===== src/rtl/matrix_rowcol_summer.sv =====
// matrix_rowcol_summer: accumulates row/column/total sums of an N x N row-major frame and emits them as a beat stream
module matrix_rowcol_summer #(
  parameter int DATA_W = 8,
  parameter int N = 4,
  parameter int OUT_W = DATA_W + 2 * $clog2(N)
) (
  input  logic                 clk,
  input  logic                 rst,
  input  logic                 in_valid,
  output logic                 in_ready,
  input  logic [DATA_W-1:0]    in_data,
  output logic                 out_valid,
  input  logic                 out_ready,
  output logic [OUT_W-1:0]     out_data,
  output logic [1:0]           out_kind,
  output logic [$clog2(N)-1:0] out_idx,
  output logic                 out_last
);
  localparam int LW = $clog2(N);
  localparam int SW = DATA_W + LW;
  localparam int EW = $clog2(2 * N + 1);
  typedef enum logic {LOAD, EMIT} state_t;
  state_t state, state_nx;
  logic [2*LW-1:0] elem_cnt;
  logic [EW-1:0] emit_cnt;
  logic [SW-1:0] row_acc [N];
  logic [SW-1:0] col_acc [N];
  logic [OUT_W-1:0] total;
  logic accept, beat, frame_end, is_row, is_col;
  assign accept = in_valid & in_ready;
  assign beat = out_valid & out_ready;
  assign frame_end = beat & out_last;
  assign is_row = emit_cnt < EW'(N);
  assign is_col = emit_cnt < EW'(2 * N);
  // state register
  always_ff @(posedge clk)
    if (rst) state <= LOAD;
    else state <= state_nx;
  // next-state: leave LOAD on the last element, leave EMIT on the total beat
  always_comb begin
    state_nx = state;
    if (state == LOAD && accept && elem_cnt == (2*LW)'(N * N - 1)) state_nx = EMIT;
    if (state == EMIT && frame_end) state_nx = LOAD;
  end
  // outputs: emit counter selects the row sums, then column sums, then total
  always_comb begin
    in_ready = state == LOAD;
    out_valid = state == EMIT;
    out_last = out_valid && emit_cnt == EW'(2 * N);
    out_kind = !out_valid ? 2'd0 : is_row ? 2'd0 : is_col ? 2'd1 : 2'd2;
    out_idx = out_valid && is_col ? emit_cnt[LW-1:0] : '0;
    out_data = !out_valid ? '0 :
               is_row ? OUT_W'(row_acc[emit_cnt[LW-1:0]]) :
               is_col ? OUT_W'(col_acc[emit_cnt[LW-1:0]]) : total;
  end
  // datapath: accumulate on accepts in LOAD, step emit counter on beats, clear after the total beat
  always_ff @(posedge clk) begin
    if (rst || frame_end) begin
      elem_cnt <= '0;
      emit_cnt <= '0;
      total <= '0;
      for (int i = 0; i < N; i++) begin
        row_acc[i] <= '0;
        col_acc[i] <= '0;
      end
    end else if (accept) begin
      row_acc[elem_cnt[2*LW-1:LW]] <= row_acc[elem_cnt[2*LW-1:LW]] + SW'(in_data);
      col_acc[elem_cnt[LW-1:0]] <= col_acc[elem_cnt[LW-1:0]] + SW'(in_data);
      total <= total + OUT_W'(in_data);
      elem_cnt <= elem_cnt + 1'b1;
    end else if (beat) begin
      emit_cnt <= emit_cnt + 1'b1;
    end
  end
endmodule


===== config.mk =====
export PLATFORM = asap7
export DESIGN_NAME = matrix_rowcol_summer
export DESIGN_NICKNAME = d
export VERILOG_FILES = /design/src/rtl/matrix_rowcol_summer.sv
export SDC_FILE = /design/constraint.sdc
export NUM_CORES = 1
export LEC_CHECK = 0
export BUFFER_PORTS_ARGS = -buffer_cell BUFx4_ASAP7_75t_R
export CORE_ASPECT_RATIO = 1.75
export CORE_UTILIZATION = 60
export CORNER = TC
export DETAILED_ROUTE_END_ITERATION = 10
export GPL_TIMING_DRIVEN = 0
export PLACE_DENSITY = 0.8
export SLEW_MARGIN = 25
export SYNTH_ARGS = -nofsm -noshare
export SYNTH_HDL_FRONTEND = slang
export SYNTH_SLANG_ARGS = --single-unit
export TNS_END_PERCENT = 100

===== constraint.sdc =====
# times in ps, capacitances in fF
create_clock -name clk -period 520 [get_ports clk]
set_input_delay 26 -clock clk [delete_from_list [all_inputs] [get_ports clk]]
set_output_delay 26 -clock clk [all_outputs]
set_load 2 [all_outputs]

==> impl_metrics.toml, run 1 <==
[floorplanning]
fp-row-count = 64
core_um2 = 172
total_die_area_um2 = 234
initial_core_utilization = 0.613
die_h_um = 19.5
ioPinCount = 31
fp.dieW_um = 12.0

[setup_path]
r2r_cells = 13
timing.critical_path.required_ps = 575
r2r-end = "col_acc[2][8]"
worstSetupStartpointType = "flip-flop"
crit_arrival_ps = 565
register_to_register_path_setup_slack_ps = 9
critPathCaptureType = "flip-flop"
criticalPathCategory = "reg -> reg"
endpoint = "col_acc[2][8]"
critical_path_peak_fanout = 10

[clock_network]
ctsHoldBuffers = 0
clkSlewWorstSetupHoldPaths_ps = 32
cts_made_buffers = 9
clockRootBuffer = "BUFx4_ASAP7_75t_R"
tritoncts_clock_tree = "done"
insertion_delay_ps = 69
cts_sinks = 107
cts_max_level = 3
clock_path_buffers = 2

[sta]
period_needed_ps = 511
final.period_utilization = 0.982
hold-worst-slack_ps = 1.89
setup_skew_ps = 6.22
tns_ps = 0
setup-violations-final = 0
tightestPinTransition_ps = 119
hold_violations = 0
max_freq_ghz = 1.96
timing.max_slew.rel_slack = 0.627
grt_setup_unrepaired = "no"
drv_slew = 0

[cells_and_area]
filler_cell_count = 902
areaGrowthSynthToFinish_pct = 8.62
sequential_cell_area_um2 = 31.2
leading_cell_types_in_the_layout_fill_and_taps_excluded = "DFFHQNx1_ASAP7_75t_R, NAND2x1_ASAP7_75t_R, INVx1_ASAP7_75t_R"
post_layout_nonfiller_instances = 1041
antenna_cells = 0
layout-drive-gt1-share = 0.356
most_common_library_cell_in_the_layout_ignoring_fill_and_taps = "DFFHQNx1_ASAP7_75t_R"
num-nets-final = 927
multiInputGateArea_um2 = 64.8

[route]
dr_wl_m4_um = 234
detailedRoute.firstIterationViolations = 211
m2_length_um = 795
dr.pass1.iters = 4
routed-via-count = 8342
vias_per_cell = 8.01
drt_wl_total_um = 2760
detailroute.wirelength.m3_um = 1590
routed_wire_length_per_instance_um = 2.65
drtAntennaViolNets = 0
post_route_drc = 0

[outcome]
outcome = "finished clean"

[power_and_ir_drop]
cellLeakagePower_nw = 112
peakVddDrop_mv = 2.44
powerDensity_nw_per_um2 = 5390

[min_path]
timing.hold.worst.class = "in -> reg"

[logic_synthesis]
netlist-cell-type-count = 41
synth_area_um2 = 105
post_synth.cell_area_avg_um2 = 0.122
synth_seq_area_share = 0.297
postSynthCellCount = 862
synth_top_cell_by_area = "DFFHQNx1_ASAP7_75t_R"
synthTopCellsByArea = "DFFHQNx1_ASAP7_75t_R, OA211x2_ASAP7_75t_R, NAND2x1_ASAP7_75t_R"
mappedNetlistNets = 879
yosysTopAreaCellShare = 0.297
synth.yosys.warnings = 1
synth.ff_latch_count = 107
synthArstFlopShare = 0
yosys_most_used_dff = "DFFHQNx1_ASAP7_75t_R"

[place]
portBuffers = 29
placedCellCount = 1019
gp_congestion = 0.642
dp_hpwl_um = 2160

[run]
cap_viol_max_count = 0

[grt]
grt_pass1_vias = 7682
globalRouteTotalUtil = 0.140
grt_overflow = 0
largest_net_degree_at_the_start_of_global_routing = 16
first_pass_grt_wire_length_um = 4100
==> registers in the layout, indices dropped and copies added (netlist names), named ones only <==
register and flops:
col_acc 40, row_acc 40, total 12, elem_cnt 4, emit_cnt 4, out_valid 1
==> worst min path at each step <==
stage	from	end	depth (start not counted)
5_1_grt	in_data[0]	row_acc[0][0]	3
3_5_place_dp	col_acc[3][3]	col_acc[3][3]	1
4_1_cts	in_data[0]	row_acc[0][0]	3
2_1_floorplan	in_data[0]	row_acc[0][0]	2
6_report	in_data[0]	row_acc[0][0]	3
3_3_place_gp	col_acc[3][3]	col_acc[3][3]	1
==> power breakdown <==
part,switching [mW],total (mW),internal (mW)
sequential,0.0145,0.277,0.263
clock,0.0776,0.131,0.0537
combinational,0.110,0.208,0.0981
==> synth_stat cells (2+ instances only) <==
master	number
AO21x1_ASAP7_75t_R	35
AND2x2_ASAP7_75t_R	24
AO221x1_ASAP7_75t_R	3
BUFx2_ASAP7_75t_R	48
XOR2x2_ASAP7_75t_R	4
OA31x2_ASAP7_75t_R	3
OAI22x1_ASAP7_75t_R	15
BUFx6f_ASAP7_75t_R	6
OAI21x1_ASAP7_75t_R	54
AOI221x1_ASAP7_75t_R	2
AO32x1_ASAP7_75t_R	3
AO22x1_ASAP7_75t_R	3
INVx2_ASAP7_75t_R	2
XNOR2x1_ASAP7_75t_R	3
OA222x2_ASAP7_75t_R	5
OR2x2_ASAP7_75t_R	17
AND4x1_ASAP7_75t_R	3
NOR3x1_ASAP7_75t_R	2
AOI21x1_ASAP7_75t_R	10
AO211x2_ASAP7_75t_R	4
OR4x1_ASAP7_75t_R	4
OR3x1_ASAP7_75t_R	78
INVx1_ASAP7_75t_R	88
OA211x2_ASAP7_75t_R	86
BUFx12f_ASAP7_75t_R	2
MAJx2_ASAP7_75t_R	9
NAND2x1_ASAP7_75t_R	103
FAx1_ASAP7_75t_R	5
OA33x2_ASAP7_75t_R	4
XNOR2x2_ASAP7_75t_R	23
BUFx3_ASAP7_75t_R	4
AOI211x1_ASAP7_75t_R	4
AND3x1_ASAP7_75t_R	33
DFFHQNx1_ASAP7_75t_R	107
OA21x2_ASAP7_75t_R	28
NOR2x1_ASAP7_75t_R	33
==> logic make-up after synthesis <==
group / count (synthesis) / synth area share
buf+inv: 150 / 0.0876
flops: 107 / 0.297
fa+ha+maj: 14 / 0.0209
xor+xnor: 30 / 0.0461
simple gates: 300 / 0.252
compound gates: 261 / 0.296
==> worst max-delay path, cell delays in order (launching register included) <==
cell,delay (ps)
DFFHQNx1_ASAP7_75t_R,62
BUFx2_ASAP7_75t_R,39
OA211x2_ASAP7_75t_R,47
OA21x2_ASAP7_75t_R,30
INVx2_ASAP7_75t_R,17
FAx1_ASAP7_75t_R,38
AND2x2_ASAP7_75t_R,35
OA211x2_ASAP7_75t_R,36
AO21x1_ASAP7_75t_R,25
OA33x2_ASAP7_75t_R,40
AND3x2_ASAP7_75t_R,25
OA211x2_ASAP7_75t_R,39
OR3x2_ASAP7_75t_R,45
OAI21x1_ASAP7_75t_R,16
==> layout make-up <==
cell class | instances | share of cell area
Buffer | 60 | 0.0459
Timing Repair Buffer | 37 | 0.0325
Multi-Input combinational cell | 605 | 0.567
Inverter | 90 | 0.0348
Sequential cell | 107 | 0.273
Clock buffer | 13 | 0.0133
Tap cell | 128 | 0.0327
Clock inverter | 1 | 0.000638
==> layer usage <==
metal	part of all wire	up-vias	GRT usage
M1	-	3076	-
M2	0.29	4522	0.255
M3	0.58	641	0.344
M4	0.085	103	0.0162
M5	0.051	0	0.0531
M6	0	0	0
M7	0	-	0
==> metrics by stage <==
stage / power, mW / utilization / setup WS [ps] / area, µm²
after CTS: 0.612 / 0.661 / 4.40 / 113
after global routing: 0.628 / 0.666 / 2.11 / 114
after floorplan: 0.463 / - / 44.0 / 105
after global placement: 0.488 / 0.652 / 13.1 / 112
final: 0.616 / 0.666 / 9.30 / 114
after detailed placement: 0.492 / 0.652 / 12.1 / 112
==> what timing repair did <==
item | 4_1_cts | 5_1_grt
hold endpoints to repair | 0 | 0
setup buffers | 0 | 8
resized for setup | 0 | 2
endpoints found under the setup margin | 0 | 7
No activity file was read; power rests on OpenSTA's default activity.
==> inputs of run 2 (changes only) <==
- CELL_PAD_IN_SITES_DETAIL_PLACEMENT: default -> 0
- CELL_PAD_IN_SITES_GLOBAL_PLACEMENT: default -> 2
- CORE_UTILIZATION: 60 -> 41
- PLACE_DENSITY: 0.8 -> 0.82
==> run 2 against run 1 <==
Against the previous run:
- hold slack better by 10 ps
- critical endpoint is now row_acc[3][9]
- count of clock-buffer cells in the layout up 3
- total power rose by 1.2%
- critical path type unchanged
- highest routed layer unchanged
- non-clock buffer count shrank 4
- largest power group unchanged
- setup slack better by 5.2 ps
==> impl_metrics.toml, run 2 (same netlist as run 1, synthesis figures left out) <==
[outcome]
outcome = "finished clean"

[floorplanning]
fp-row-count = 78
fp.dieW_um = 14.1
ioPinCount = 31
total_die_area_um2 = 327
initial_core_utilization = 0.415
die_h_um = 23.2
core_um2 = 254

[route]
vias_per_cell = 7.60
routed_wire_length_per_instance_um = 2.88
dr.pass1.iters = 4
drtAntennaViolNets = 0
post_route_drc = 0
drt_wl_total_um = 3080
routed-via-count = 8112
detailedRoute.firstIterationViolations = 175

[sta]
hold_violations = 0
final.period_utilization = 0.972
grt_setup_unrepaired = "no"
drv_slew = 0
setup_skew_ps = 4.96
setup-violations-final = 0
tightestPinTransition_ps = 116
timing.max_slew.rel_slack = 0.637
period_needed_ps = 506
tns_ps = 0
max_freq_ghz = 1.98

[cells_and_area]
largestRegisters = "col_acc: 40 flops, row_acc: 40 flops, total: 12 flops"
most_common_library_cell_in_the_layout_ignoring_fill_and_taps = "DFFHQNx1_ASAP7_75t_R"
layout-drive-gt1-share = 0.353
antenna_cells = 0
finish.utilization = 0.453
leading_cell_types_in_the_layout_fill_and_taps_excluded = "DFFHQNx1_ASAP7_75t_R, NAND2x1_ASAP7_75t_R, INVx1_ASAP7_75t_R"
num-nets-final = 923
areaGrowthSynthToFinish_pct = 9.10
design_area_um2 = 115

[clock_network]
insertion_delay_ps = 72
cts_sinks = 107
tritoncts_clock_tree = "done"
clockRootBuffer = "BUFx4_ASAP7_75t_R"
clock_path_buffers = 2
cts_max_level = 3
clkSlewWorstSetupHoldPaths_ps = 30
cts_made_buffers = 9

[grt]
grt_overflow = 0
largest_net_degree_at_the_start_of_global_routing = 16
grt_pass1_vias = 7242
first_pass_grt_wire_length_um = 4380
globalRouteTotalUtil = 0.116

[power_and_ir_drop]
netSwitchingPower_uw = 206
peakVddDrop_mv = 1.79
cell_internal_pwr_uw = 418
comb_power_share = 0.334
cellLeakagePower_nw = 110
power.share.switching = 0.330
powerDensity_nw_per_um2 = 5430
power.clock.fraction = 0.223
power_frac_seq = 0.443

[setup_path]
r2r_cells = 14
criticalPathCategory = "reg -> reg"
timing.critical_path.required_ps = 577
critical_path_peak_fanout = 10
critPathCaptureType = "flip-flop"
register_to_register_path_setup_slack_ps = 14
crit_arrival_ps = 562
path_delay_family = "compound AO/OA/AOI/OAI gates"
critical-path-max-stage-delay_ps = 60
r2r-end = "row_acc[3][9]"
slowest_stage = "DFFHQNx1_ASAP7_75t_R"
cp_num_buf_inv = 3
worstSetupStartpointType = "flip-flop"
timing.critical_path.cells = "BUFx6f > BUFx6f > INVx3 > AO211x2 > AO21x1 > FAx1 > AND2x2 > OA211x2 > AO21x1 > OA33x2 > AND3x1 > OA211x2 > XNOR2x2 > OAI22x1"
path_depth = 14

[min_path]
hold_path.startpoint = "in_data[0]"
timing.hold.worst.class = "in -> reg"
worstHoldEndpoint = "row_acc[1][0]"
min_delay_path_depth = 4

[place]
instance_area_after_placement_um2 = 113
dp_hpwl_um = 2420
gp_congestion = 0.608
portBuffers = 29

[run]
cap_viol_max_count = 0
run 2: repair_timing:
| action | 4_1_cts | 5_1_grt |
|---|---|---|
| hold buffers | 2 | 0 |
| setup buffers | 0 | 2 |
| endpoints found under the setup margin | 0 | 11 |
| gates resized for setup | 0 | 1 |
| hold endpoints to repair | 5 | 0 |
run 2: through the flow:
stage / hold WS, ps / std cells / power (mW) / setup slack (ps)
final: 11.9 / 1067 / 0.624 / 14.5
after global routing: 6.02 / 1067 / 0.642 / 2.47
after CTS: 8.48 / 1065 / 0.625 / 8.00
after detailed placement: 51.9 / 1047 / 0.493 / 8.71
after global placement: 51.4 / 1047 / 0.493 / 7.61
after floorplan: 47.0 / 862 / 0.463 / 44.0
run 2: worst max-delay path by stage:
stage               slack (ps)  startpoint             to
floorplan                   44   flip-flop  col_acc[0][8]
global placement             8   flip-flop  col_acc[2][8]
detailed placement           9   flip-flop  col_acc[0][8]
CTS                          8   flip-flop  row_acc[3][9]
global route                 2   flip-flop  row_acc[3][9]
finish                      14   flip-flop  row_acc[3][9]
run 2: area by class of cell:
type                       instances  area [µm²]
sequential                       107        31.2
multi-input combinational        605        64.8
tap                              156        4.55
fill                            1465         139
clock buffer                      16        1.74
inverter                          90        3.98
buffer                            60        5.25
timing repair buffer              33        3.28
run 2: routing by layer:
metal | GRT usage | routed length (µm) | vias up
M7 | 0 | 0 | -
M6 | 0 | 0 | 0
M5 | 0.0279 | 78 | 0
M4 | 0.0209 | 150 | 42
M3 | 0.292 | 1850 | 306
M2 | 0.207 | 997 | 4694
M1 | - | - | 3070
run 2: power groups by stage:
stage	logic [mW]	clock network, mW	registers [mW]
finish	0.208	0.139	0.276
global route	0.216	0.149	0.277
CTS	0.207	0.142	0.276
detailed placement	0.206	0	0.287
global placement	0.206	0	0.287
floorplan	0.178	0	0.285
run 2: tightest hold or removal path, cell delays in order:
cell                 delay, ps
BUFx2_ASAP7_75t_R           13
BUFx4_ASAP7_75t_R           26
XNOR2x2_ASAP7_75t_R         26
OAI21x1_ASAP7_75t_R          9
==> inputs of run 3 (changes only) <==
==> constraint.sdc (replaced) <==
# times in ps, capacitances in fF
create_clock -name clk -period 520 [get_ports clk]
set_input_delay 0 -clock clk [delete_from_list [all_inputs] [get_ports clk]]
set_output_delay 0 -clock clk [all_outputs]
set_load 2 [all_outputs]
==> run 3 against run 2 <==
Against the previous run:
- register-to-register slack got worse by 2 ps
- via count is 0.33% higher
- total power grew 0.28%
- count of clock-buffer cells in the layout did not move
- clock power about the same
- flip-flop and latch count stayed put
- non-clock buffer count rose by 6
- die area did not move
- fmax decreased by 0.31%
- setup slack lost 1.6 ps
- cell count is 0.56% higher
- clock skew up 0.66 ps
- largest power group unchanged
- highest routed layer unchanged
==> impl_metrics.toml, run 3 (same netlist as run 1, synthesis figures left out) <==
[setup_path]
slowest_stage = "DFFHQNx1_ASAP7_75t_R"
critPathCaptureType = "flip-flop"
register_to_register_path_setup_slack_ps = 13
criticalPathCategory = "reg -> reg"
worstSetupStartpointType = "flip-flop"
critical-path-max-stage-delay_ps = 60
crit_arrival_ps = 564
timing.critical_path.cells = "BUFx6f > BUFx6f > INVx3 > AO211x2 > AO21x1 > FAx1 > AND2x2 > OA211x2 > AO21x1 > OA33x2 > AND3x1 > OA211x2 > XNOR2x2 > OAI22x1"
timing.critical_path.required_ps = 577
critical_path_peak_fanout = 10

[power_and_ir_drop]
powerDensity_nw_per_um2 = 5430
peakVddDrop_mv = 1.80
cellLeakagePower_nw = 111

[sta]
tightestPinTransition_ps = 117
timing.max_slew.rel_slack = 0.634
period_needed_ps = 507
hold_violations = 0
final.period_utilization = 0.975
max_freq_ghz = 1.97
drv_slew = 0
setup_skew_ps = 5.61
grt_setup_unrepaired = "no"
tns_ps = 0
setup-violations-final = 0

[cells_and_area]
leading_cell_types_in_the_layout_fill_and_taps_excluded = "DFFHQNx1_ASAP7_75t_R, NAND2x1_ASAP7_75t_R, INVx1_ASAP7_75t_R"
most_common_library_cell_in_the_layout_ignoring_fill_and_taps = "DFFHQNx1_ASAP7_75t_R"
layout-drive-gt1-share = 0.358
areaGrowthSynthToFinish_pct = 9.52
num-nets-final = 929
largestRegisters = "col_acc: 40 flops, row_acc: 40 flops, total: 12 flops"
antenna_cells = 0
finish.utilization = 0.454

[route]
drt_wl_total_um = 3080
detailedRoute.firstIterationViolations = 170
post_route_drc = 0
dr.pass1.iters = 4
drtAntennaViolNets = 0
routed-via-count = 8139
routed_wire_length_per_instance_um = 2.87
vias_per_cell = 7.59

[floorplanning]
ioPinCount = 31
fp-row-count = 78
total_die_area_um2 = 327
core_um2 = 254
die_h_um = 23.2
initial_core_utilization = 0.415
fp.dieW_um = 14.1

[clock_network]
tritoncts_clock_tree = "done"
cts_max_level = 3
insertion_delay_ps = 72
clock_path_buffers = 2
clockRootBuffer = "BUFx4_ASAP7_75t_R"
cts_sinks = 107
cts_made_buffers = 9
clkSlewWorstSetupHoldPaths_ps = 32

[grt]
first_pass_grt_wire_length_um = 4380
grt_overflow = 0
grt_pass1_vias = 7288
largest_net_degree_at_the_start_of_global_routing = 16
globalRouteTotalUtil = 0.116

[run]
cap_viol_max_count = 0

[outcome]
outcome = "finished clean"

[place]
gp_congestion = 0.608
dp_hpwl_um = 2420
portBuffers = 29

[min_path]
timing.hold.worst.class = "in -> reg"
[run 3: cell types whose count changed in the layout (fill, tap and decap cells not counted)]
cell	change
BUFx2_ASAP7_75t_R	+6
[run 3: final cells by class]
cell class	count	area (µm²)
inverter	90	3.98
fill	1466	138
tap	156	4.55
clock buffer	16	1.74
multi-input combinational	605	64.8
timing repair buffer	39	3.72
buffer	60	5.25
sequential	107	31.2
[run 3: worst paths after layout]
check / to / start / cells after the start
worst max-delay path: row_acc[3][9] / flip-flop / 14
worst min-delay path: total[6] / in_data[6] / 5
worst max register to register: row_acc[3][9] / flip-flop / 14
worst min register to register: row_acc[3][9] / row_acc[3][9] / 1
[run 3: worst max-delay path, delay by kind of cell (launching register included)]
family | cells | cell delay (ps)
buffers and inverters | 3 | 73
adders and majority gates | 1 | 30
AOI/OAI and AO/OA | 7 | 219
and+or+nand+nor | 2 | 59
xor gates and xnor gates | 1 | 36
DFF | 1 | 60
[run 3: metal layers]
layer | part of all wire | wire length (µm) | GRT usage
M2 | 0.33 | 1000 | 0.208
M3 | 0.60 | 1850 | 0.293
M4 | 0.048 | 148 | 0.0208
M5 | 0.026 | 79 | 0.0281
M6 | 0 | 0 | 0
M7 | 0 | 0 | 0
[run 3: timing repair]
action                                  in CTS  in global routing
hold endpoints to repair                    14                  0
setup buffers                                0                  2
hold buffers                                 8                  0
gates resized for setup                      0                  1
endpoints found under the setup margin       0                 11
[run 3: report_power, final]
group	switching (mW)	leakage (nW)	internal, mW
combinational	0.110	84.9	0.0989
clock	0.0828	2.06	0.0571
sequential	0.0137	23.6	0.262
total	0.207	111	0.418
[run 3: per-stage QoR]
| step | area, µm² | setup slack [ps] | cells | power [mW] | hold WS (ps) |
|---|---|---|---|---|---|
| finish | 115 | 12.9 | 1073 | 0.625 | 4.45 |
| global route | 115 | 2.47 | 1073 | 0.643 | 0.985 |
| CTS | 115 | 8.00 | 1071 | 0.626 | 2.53 |
| detailed placement | 113 | 8.71 | 1047 | 0.493 | 50.2 |
| global placement | 113 | 7.61 | 1047 | 0.493 | 50.4 |
| floorplan | 105 | 44.0 | 862 | 0.463 | 21.0 |
